**src/rtl/bcd_conv_arbiter.sv**
```systemverilog
// Round-robin arbiter sharing one multi-cycle binary-to-BCD converter among N_REQ requesters.
// Issues a one-cycle start pulse, waits for done or timeout, returns a tagged valid/ready response.
module bcd_conv_arbiter #(
  parameter int unsigned N_REQ       = 4,
  parameter int unsigned BIN_W       = 8,
  parameter int unsigned BCD_W       = 12,
  parameter int unsigned TIMEOUT_CYC = 64,
  localparam int unsigned ID_W       = (N_REQ > 1) ? $clog2(N_REQ) : 1
) (
  input  logic                   clk,
  input  logic                   rst,
  input  logic [N_REQ-1:0]       req,
  input  logic [N_REQ*BIN_W-1:0] req_bin,
  output logic [N_REQ-1:0]       gnt,
  output logic                   conv_start,
  output logic [BIN_W-1:0]       conv_bin,
  input  logic                   conv_done,
  input  logic [BCD_W-1:0]       conv_bcd,
  output logic                   rsp_valid,
  input  logic                   rsp_ready,
  output logic [ID_W-1:0]        rsp_id,
  output logic [BCD_W-1:0]       rsp_bcd,
  output logic                   rsp_err
);

  localparam int unsigned TW = $clog2(TIMEOUT_CYC) + 1;

  localparam logic [1:0] StIdle = 2'd0;
  localparam logic [1:0] StWait = 2'd1;
  localparam logic [1:0] StResp = 2'd2;

  logic [1:0]       state_q, state_d;
  logic [ID_W-1:0]  last_q, last_d;
  logic [TW-1:0]    timer_q, timer_d;
  logic [N_REQ-1:0] gnt_q, gnt_d;
  logic             start_q, start_d;
  logic [BIN_W-1:0] bin_q, bin_d;
  logic             valid_q, valid_d;
  logic [ID_W-1:0]  id_q, id_d;
  logic [BCD_W-1:0] bcd_q, bcd_d;
  logic             err_q, err_d;

  logic [ID_W-1:0]  winner;
  logic [ID_W-1:0]  cand;
  logic             found;

  // Search last+1, last+2, ... modulo N_REQ; descending loop leaves the nearest hit in winner.
  always_comb begin
    winner = last_q;
    found  = 1'b0;
    cand   = '0;
    for (int unsigned i = N_REQ; i >= 1; i--) begin
      cand = ID_W'((int'(last_q) + i) % N_REQ);
      if (req[cand]) begin
        winner = cand;
        found  = 1'b1;
      end
    end
  end

  always_comb begin
    state_d = state_q;
    last_d  = last_q;
    timer_d = timer_q;
    gnt_d   = '0;
    start_d = 1'b0;
    bin_d   = bin_q;
    valid_d = valid_q;
    id_d    = id_q;
    bcd_d   = bcd_q;
    err_d   = err_q;

    case (state_q)
      StIdle: begin
        if (found) begin
          gnt_d   = N_REQ'(1) << winner;
          start_d = 1'b1;
          bin_d   = req_bin[winner*BIN_W +: BIN_W];
          id_d    = winner;
          timer_d = '0;
          state_d = StWait;
        end
      end
      StWait: begin
        timer_d = timer_q + 1'b1;
        // Done takes precedence over a timeout falling on the same cycle.
        if (conv_done) begin
          bcd_d   = conv_bcd;
          err_d   = 1'b0;
          valid_d = 1'b1;
          state_d = StResp;
        end else if (timer_q == TW'(TIMEOUT_CYC - 1)) begin
          bcd_d   = {BCD_W{1'b1}};
          err_d   = 1'b1;
          valid_d = 1'b1;
          state_d = StResp;
        end
      end
      StResp: begin
        if (valid_q && rsp_ready) begin
          valid_d = 1'b0;
          err_d   = 1'b0;
          last_d  = id_q;
          state_d = StIdle;
        end
      end
      default: state_d = StIdle;
    endcase
  end

  always_ff @(posedge clk) begin
    if (!rst) begin
      state_q <= StIdle;
      last_q  <= ID_W'(N_REQ - 1);
      timer_q <= '0;
      gnt_q   <= '0;
      start_q <= 1'b0;
      bin_q   <= '0;
      valid_q <= 1'b0;
      id_q    <= '0;
      bcd_q   <= '0;
      err_q   <= 1'b0;
    end else begin
      state_q <= state_d;
      last_q  <= last_d;
      timer_q <= timer_d;
      gnt_q   <= gnt_d;
      start_q <= start_d;
      bin_q   <= bin_d;
      valid_q <= valid_d;
      id_q    <= id_d;
      bcd_q   <= bcd_d;
      err_q   <= err_d;
    end
  end

  assign gnt        = gnt_q;
  assign conv_start = start_q;
  assign conv_bin   = bin_q;
  assign rsp_valid  = valid_q;
  assign rsp_id     = id_q;
  assign rsp_bcd    = bcd_q;
  assign rsp_err    = err_q;

endmodule

```
**config.mk**
```make
export PLATFORM = ihp-sg13g2
export DESIGN_NAME = bcd_conv_arbiter
export DESIGN_NICKNAME = d
export VERILOG_FILES = /design/src/rtl/bcd_conv_arbiter.sv
export SDC_FILE = /design/constraint.sdc
export NUM_CORES = 1
export LEC_CHECK = 0
export ABC_CLOCK_PERIOD_IN_PS = 3000
export BUFFER_PORTS_ARGS = -buffer_cell sg13g2_buf_2
export CAP_MARGIN = 0
export CORE_MARGIN = 20
export CORE_UTILIZATION = 54
export DETAILED_ROUTE_END_ITERATION = 6
export PLACE_DENSITY = 0.95
export SLEW_MARGIN = 20
export SYNTH_ARGS = -nofsm -noshare
export SYNTH_HDL_FRONTEND = slang
export SYNTH_SLANG_ARGS = --single-unit
```
**constraint.sdc**
```tcl
create_clock -name clk -period 3 [get_ports clk]
set_clock_uncertainty 0.2 [all_clocks]
set_input_delay 0.3 -clock clk [delete_from_list [all_inputs] [get_ports clk]]
set_output_delay 0.3 -clock clk [all_outputs]
set_load 0.05 [all_outputs]
```
==> impl.org, run 1 <==
** Run status
- Result of the run :: finished, final reports clean

** Worst setup path
- Arrival time at the worst endpoint :: 1740 ps
- Critical path class :: register to register
- Slowest cell on the critical path :: sg13g2_a221oi_1
- In this run the critical register-to-register path is captured at conv_bin[4]$_SDFFE_PN0P_.
- Measured in cells, the most critical reg-to-reg path has a length of 8.
- Largest fanout of any net on the critical path :: 8
- For flop-to-flop paths, the worst setup slack is 1170 ps.
- Reg-to-reg critical path startpoint :: last_q[0]$_SDFFE_PN1P_
- Startpoint type of the worst setup path :: register
- The largest single stage delay on the critical path is between 400 and 500 ps.
- At the worst endpoint, the required time is 2910 ps.
- Critical-path cell list :: nand2b_1, o21ai_1, a221oi_1, buf_1, buf_1, mux2_1, a22oi_1, o21ai_1
- Endpoint kind of the worst setup timing path :: register

** Synth
- Summing the sequential cell areas from Yosys gives 54.39% of the chip area.
- Top cell types by occurrence after synthesis :: sg13g2_dfrbpq_1, sg13g2_o21ai_1, sg13g2_a21oi_1
- The share of synthesized area in the top cell type comes to 54.39%.
- In this run, distinct cell masters in the synthesized netlist total 31.
- The synthesized netlist occupies a cell area of about 3600 um2.
- Sorting the synthesized cells by area gives the leading types as sg13g2_dfrbpq_1, sg13g2_o21ai_1, sg13g2_a21oi_1.
- Number of flip-flops and latches in the synthesized netlist :: 40
- Among all cell types in the netlist, the one instantiated most often is sg13g2_dfrbpq_1.
- Synth warnings :: 1
- sg13g2_dfrbpq_1 takes more of the synthesized area than any other cell.
- Mean post-synth cell area :: approximately 18 um2
- Counting every instance in the synthesized netlist gives around 210.
- In the synthesized netlist the dominant register cell turns out to be sg13g2_dfrbpq_1.

** Floorplan
- For this configuration, the core starts out at a cell density of 58.76%.
- The total area inside the core boundary comes to 6133 um2.
- IO Pins :: between 80 and 90
- Full die area :: around 15,000 um2
- Die outline height :: 121.7 um
- DIE WIDTH :: approximately 120 um
- Row count :: 20
- The flow inserted 0 tap cells.

** Global route
- Global route total overflow :: 0
- The first global-routing pass estimated roughly 12,000 um of wire.
- Global routing used approximately 7.6% of the available tracks.
- Entering global routing, the biggest net connects 9 pins.
- Vias in the first global route :: 1,810
- The initial antenna violation count is 0.

** STA
- Final worst slack :: roughly 1200 ps
- The number of hold-slack violations in the final timing report is 0.
- Least-Margin Pin Slew :: ~530 ps
- Setup repair after global routing left no endpoint under its margin.
- Number of max-slew violations in the final report :: 0
- Final cycle utilization of the critical path :: just over 60%
- Tmin final :: between 1500 and 2000 ps
- Setup violators final :: 0
- Sum of negative setup slack :: 0 ps
- Max-fanout violation count :: 0
- The worst pin sits at a relative slew slack of between 70% and 80%.
- Highest achievable clock rate :: ~550 MHz

** Routing
- Number of nets with antenna violations after routing :: 0
- The routed design has between 7000 and 8000 um of wire.
- Summing over every cut layer, the via total after detailed routing is around 1,800.
- For this run, the detailed router's first-pass iteration total came to 4.
- Using the TritonRoute via totals, the vias-per-cell ratio works out to between 5 and 6.
- For this run, design rule violations remaining after detail routing come to 0.
- Dividing the detail-routed wire length by the instance count gives ~24 um.
- The detailed router finished its first iteration with 77 violations.

** Place
- Number of buffers inserted by port buffering :: 80
- Detailed placer's ending HPWL :: 6604 um
- The congestion estimate from routability-driven global placement came to 0.5121.
- Number of placed instances with taps included :: around 330
- Post-placement worst setup slack :: approximately 1000 ps

** Pwr
- Per report_power, the clock group accounts for 18.7% of the total.
- The share of total power dissipated in sequential elements is between 60% and 70%.
- Power density over the cells :: about 250 nW/um2
- Summed over all cells, the static leakage comes to between 100 and 150 nW.
- Maximum ir drop on the vdd rail :: between 1.5 and 2 mV
- In this run switching power makes up between 20% and 30% of total power.
- Of the total power, combinational logic draws around 16%.
- Power spent charging and discharging nets :: roughly 0.24 mW
- Internal Dissipation :: about 0.94 mW

** CTS
- TritonCTS clock tree :: done
- In this run the number of H-tree levels came out at 3.
- The root buffer cell chosen for the clock tree is sg13g2_buf_4.
- Clock latency on the worst-skew pair :: 220 ps
- Hold repair after CTS inserted 0 buffers.
- Clock sink count :: 40
- Number of gates resized after CTS :: 0
- Clock tree synthesis inserted a total of 9 buffers.
- Clock-pin slew was measured on the worst setup and hold paths at 40 ps.
- Counting along the longest clock path gives a buffer depth of 2.
- The number of setup buffers added after CTS is 0.

** Final layout
- At the end of the flow, the number of nets in the layout was slightly below 400.
- Layout overhead on the synthesized area :: 30.66%
- The number of antenna diodes in the final layout is 0.
- Final non-filler cell total :: 336
- Fraction of final layout cells with drive strength greater than 1 :: a little under a third

** Run
- Max-cap violations in this run came to 0.

** Worst hold path
- The worst hold path was traced through 2 stages.
- Worst hold path type :: input port to register
- The worst hold path terminates at last_q[0]$_SDFFE_PN1P_.
- The startpoint identified for the worst hold timing path is rst.
[cells by family after synthesis]
logic type,share of synthesized area (%)
multiplexers,4.532
flip-flops,54.39
AO/OA/AOI/OAI,19.18
AND/OR/NAND/NOR,14.60
XOR/XNOR,1.209
buffers and inverters,5.892
other,0.2014
[power groups by stage]
stage / sequential, mW / combinational [mW] / clock [mW]
after floorplan: 0.831 / 0.0736 / 0
after detailed placement: 0.782 / 0.184 / 0
final: 0.774 / 0.185 / 0.221
after global routing: 0.775 / 0.200 / 0.245
after CTS: 0.774 / 0.185 / 0.225
after global placement: 0.781 / 0.180 / 0
[how the worst max path moves through the flow]
stage	startpoint	end	slack, ps	cells past startpoint
3_5_place_dp	req[3]	conv_bin[4]$_SDFFE_PN0P_	1050	9
6_report	last_q[0]$_SDFFE_PN1P_	conv_bin[4]$_SDFFE_PN0P_	1170	8
5_1_grt	last_q[0]$_SDFFE_PN1P_	conv_bin[4]$_SDFFE_PN0P_	1020	8
2_1_floorplan	req[1]	conv_bin[0]$_SDFFE_PN0P_	1730	7
4_1_cts	last_q[0]$_SDFFE_PN1P_	conv_bin[4]$_SDFFE_PN0P_	1150	8
3_3_place_gp	req[1]	conv_bin[1]$_SDFFE_PN0P_	1120	9
[area by class of cell]
cell class                 instances  area (um2)
inverter                          18       97.98
tie                               40       290.3
clock buffer                       9       130.6
multi-input combinational        138        1424
fill                             271        1424
sequential                        40        1960
timing repair buffer              91       805.6
[placed cells by master, fill, tap and decap left out, types with 2 or more instances in the layout]
master	netlist	final
sg13g2_dfrbpq_1	40	40
sg13g2_a21o_1	2	2
sg13g2_a21oi_1	19	19
sg13g2_xor2_1	2	2
sg13g2_nand2_1	7	7
sg13g2_mux2_1	9	9
sg13g2_and2_1	4	4
sg13g2_a21oi_2	10	10
sg13g2_nor2_1	18	18
sg13g2_buf_1	2	11
sg13g2_buf_4	3	9
sg13g2_nor2b_1	12	12
sg13g2_nand2_2	2	2
sg13g2_nand2b_1	6	6
sg13g2_o21ai_1	26	26
sg13g2_buf_2	1	80
sg13g2_tiehi	1	40
sg13g2_a22oi_1	9	9
sg13g2_nor3_1	2	2
sg13g2_inv_1	18	18
[routing by layer]
| metal | up-vias | global-route usage [%] | wire (um) |
|---|---|---|---|
| Metal1 | 952 | - | - |
| Metal5 | - | 0 | 0 |
| Metal3 | 43 | 9.486 | 2673 |
| Metal4 | 0 | 0.6527 | 306 |
| Metal2 | 765 | 22.13 | 5011 |
[registers in the layout (all words and copies together) (netlist names)]
| signal | count |
|---|---|
| timer_q | 7 |
| conv_bin | 8 |
| conv_start | 1 |
| rsp_bcd | 12 |
| rsp_id | 2 |
| rsp_err | 1 |
| last_q | 2 |
| gnt | 4 |
| rsp_valid | 1 |
| state_q | 2 |
[critical path, delay by kind of cell, from the launching register on]
kind            cells  cell delay [ps]
compound gates      4              620
buf+inv             2              370
flops               1              210
mux                 1              200
simple gates        1              100
[through the flow]
step / cell area [um2] / util (%) / power (mW) / hold slack, ps
finish: 4708 / 76.78 / 1.180 / 61.61
global route: 4708 / 76.78 / 1.220 / 51.88
CTS: 4708 / 76.78 / 1.185 / 58.15
detailed placement: 4578 / 74.65 / 0.9664 / 82.00
global placement: 4578 / 74.65 / 0.9604 / 76.29
floorplan: 3886 / - / 0.9046 / 64.48
(Power assumes the default switching activity.)
==> run 2: changes to the inputs <==
--- a/config.mk
+++ b/config.mk
@@ -5,13 +5,13 @@
 export SDC_FILE = /design/constraint.sdc
 export NUM_CORES = 1
 export LEC_CHECK = 0
-export ABC_CLOCK_PERIOD_IN_PS = 3000
+export ABC_CLOCK_PERIOD_IN_PS = 1700
 export BUFFER_PORTS_ARGS = -buffer_cell sg13g2_buf_2
 export CAP_MARGIN = 0
 export CORE_MARGIN = 20
-export CORE_UTILIZATION = 54
+export CORE_UTILIZATION = 50
 export DETAILED_ROUTE_END_ITERATION = 6
-export PLACE_DENSITY = 0.95
+export PLACE_DENSITY = 0.92
 export SLEW_MARGIN = 20
 export SYNTH_ARGS = -nofsm -noshare
 export SYNTH_HDL_FRONTEND = slang
==> constraint.sdc (replaced) <==
create_clock -name clk -period 1.7 [get_ports clk]
set_clock_uncertainty 0.2 [all_clocks]
set_input_delay 0.17 -clock clk [delete_from_list [all_inputs] [get_ports clk]]
set_output_delay 0.17 -clock clk [all_outputs]
set_load 0.05 [all_outputs]
==> run 2 against run 1 <==
  * Worst setup slack lost 980 ps
  * Sequential power up 77%
  * Utilization about the same
  * Register-to-register slack got worse by 980 ps
  * Sequential share of layout area down 3.6 points
  * Critical path type unchanged
  * Critical endpoint is now conv_bin[6]$_SDFFE_PN0P_
  * Highest routed layer unchanged
==> impl.org, run 2 (synthesis gave the netlist of run 1 again) <==
** Worst hold path
- The startpoint identified for the worst hold timing path is req_bin[13].
- The worst hold path belongs to the class input port to register.

** Place
- The count of buffers added on input and output ports is 80.
- Global placer's final weighted congestion :: slightly above 0.5
- Once detailed placement completed, the half-perimeter wirelength came to approximately 6700 um.
- After detailed placement, the design holds a cell count of about 330.
- After detailed placement, the total cell area comes to ~4600 um2.

** STA
- Tmin final :: roughly 1500 ps
- Setup violators final :: 0
- Measured against its own limit, the worst slew margin works out to about 90%.
- Setup repair after global routing left no endpoint under its margin.
- At the pin with the least slew margin, the transition time is between 200 and 250 ps.
- Hold Fails Final Rpt :: 0
- For this run, the top clock speed supported by timing is 661.2 MHz.
- The max-fanout violation count came to 0.
- Final cycle utilization of the critical path :: between 80% and 90%
- Sum of negative setup slack :: 0 ps
- Number of max-slew violations in the final report :: 0

** Worst setup path
- STA puts the critical path data required time at 1600 ps.
- Grouping stages by cell kind, the critical path spends the most delay in buffers and inverters.
- The critical path contains buffers and inverters numbering 2 combined.
- Data on the critical path arrives at its endpoint at 1410 ps.
- In this run the worst setup path begins at last_q[0]$_SDFFE_PN1P_.
- The setup path with the least slack is of type register to register.
- Max stage delay on crit path :: roughly 210 ps
- The worst setup path is captured at a register.
- Startpoint type of the worst setup path :: register
- On the critical path, the stage with the largest delay is an instance of sg13g2_dfrbpq_1.
- The critical path goes through nand2b_1, o21ai_1, a221oi_1, buf_1, buf_1, mux2_1, a22oi_1, o21ai_1.
- The startpoint identified for the worst register-to-register timing path is last_q[0]$_SDFFE_PN1P_.
- Largest fanout of any net on the critical path :: 7

** Floorplan
- The die covers about 16,000 um2.
- Number of well-tap cells placed :: 0
- Die outline height :: approximately 120 um
- Pin placement for this block handled 81 I/O pins.
- Floorplan core area :: roughly 6700 um2
- DIE WIDTH :: 124.9 um
- Initial standard-cell utilization of the core :: 53.73%
- Row count :: 21

** Global route
- Initial antenna violation count :: 0
- Maximum number of pins on one net before global-route repair :: 9
- The via count of the first global-routing pass was just under 2,000.
- Across every metal layer, demand over resource in global routing totals 8.049%.
- Global route total overflow :: 0
- First-pass GRT wire length :: between 10,000 and 15,000 um

** Run status
- The run finished with clean final reports.

** CTS
- The later pin in the worst-skew pair is clocked with a latency of 220 ps.
- Clock root buffer master :: sg13g2_buf_4
- In this run the post-CTS setup repair buffer count came out at 0.
- TritonCTS clock tree :: done
- Clock sink count :: 40
- Clock buffer count from CTS :: 9
- Clock-pin slew was measured on the worst setup and hold paths at ~40 ps.
- The clock passes through at most 2 buffers.
- CTS H-tree lvls :: 3

** Final layout
- After the last flow step, the layout net total stands at between 400 and 500.
- Once layout is complete, the cells apart from fillers number ~360.
- After filler insertion, the fill cell instance count of the layout stands at between 200 and 300.
- Cells with a size suffix above 1 make up approximately 29% of the layout.
- Antenna cell count :: 0
- Sequential cell area :: roughly 2000 um2
- The register with the most flip-flops in the layout has 12 of them.
- Relative to the synthesized area, the layout overhead comes to 42.95%.
- Summing all multi-input logic gate instances after layout gives 1424 um2.
- After routing the design area is 5151 um2.
- Most common cell after layout, fill and taps aside :: sg13g2_buf_2
- Most frequent cells in the layout :: sg13g2_buf_2, sg13g2_dfrbpq_1, sg13g2_tiehi, sg13g2_o21ai_1, sg13g2_dlygate4sd3_1

** Routing
- After detailed routing, the average wire length per cell comes to 24.65 um.
- Number of DRC violations after detailed-routing iteration 0 :: between 90 and 100
- DR vias/cell :: roughly 5.3
- Metal4 layer wire length in the routed design :: 346 um
- After detailed routing, the number of remaining DRC violations is 0.
- The routed layout has roughly 1,900 vias.
- DRT Pass-1 Iters :: 4
- In this run the remaining antenna-violating nets after routing total 0.
- In the final routing, the length of wire on Metal2 measures ~5600 um.
- Total Routed Length :: between 8000 and 9000 um
- After detailed routing, the Metal3 layer carries between 3000 and 4000 um of wire.

** Pwr
- In this run the power density over the cells is 414.4 nW/um2.
- Maximum ir drop on the vdd rail :: roughly 2.8 mV
- Static leakage :: about 140 nW

** Run
- Max Cap Violations :: 0
## run 2: area by class of cell
| type | instances | share of cell area [%] |
|---|---|---|
| Sequential cell | 40 | 38.04 |
| Multi-Input combinational cell | 138 | 27.65 |
| Timing Repair Buffer | 118 | 24.23 |
| Tie cell | 40 | 5.636 |
| Clock buffer | 9 | 2.536 |
| Inverter | 18 | 1.902 |
## run 2: worst paths after layout
path | end | slack (ps) | cells after the start
setup / recovery | conv_bin[6]$_SDFFE_PN0P_ | 190 | 8
setup reg to reg | conv_bin[6]$_SDFFE_PN0P_ | 190 | 8
hold / removal | conv_bin[5]$_SDFFE_PN0P_ | 7 | 4
hold reg to reg | rsp_bcd[11]$_SDFFE_PN0P_ | 90 | 2
## run 2: metal layers
metal | up-vias | part of all wire [%] | GRT usage (%)
Metal5 | - | 0 | 0
Metal4 | 0 | 3.9 | 0
Metal2 | 869 | 62 | 24.38
Metal1 | 1007 | - | -
Metal3 | 63 | 34 | 9.753
## run 2: repair_timing
item / CTS / global route
gates resized for setup: 0 / 0
hold buffers: 24 / 1
endpoints found under the hold margin: 24 / 1
## run 2: stage by stage
stage | power (mW) | hold slack [ps] | worst slack [ps] | utilization (%)
global route | 2.205 | 4.378 | 95.89 | 76.81
global placement | 1.702 | 75.63 | 268.2 | 68.78
detailed placement | 1.714 | 83.18 | 194.2 | 68.78
finish | 2.134 | 6.757 | 187.6 | 76.81
floorplan | 1.596 | 64.48 | 484.0 | -
CTS | 2.135 | 0.8893 | 192.1 | 76.57
## run 2: worst min-delay path, cell delays in order
cell	delay [ps]
sg13g2_buf_2	60
sg13g2_nor2b_1	70
sg13g2_a21oi_1	50
sg13g2_o21ai_1	50
## run 2: power by group
part / switching, mW / internal, mW
Combinational: 0.222 / 0.151
Sequential: 0.0241 / 1.34
Clock: 0.200 / 0.194
Total: 0.446 / 1.69
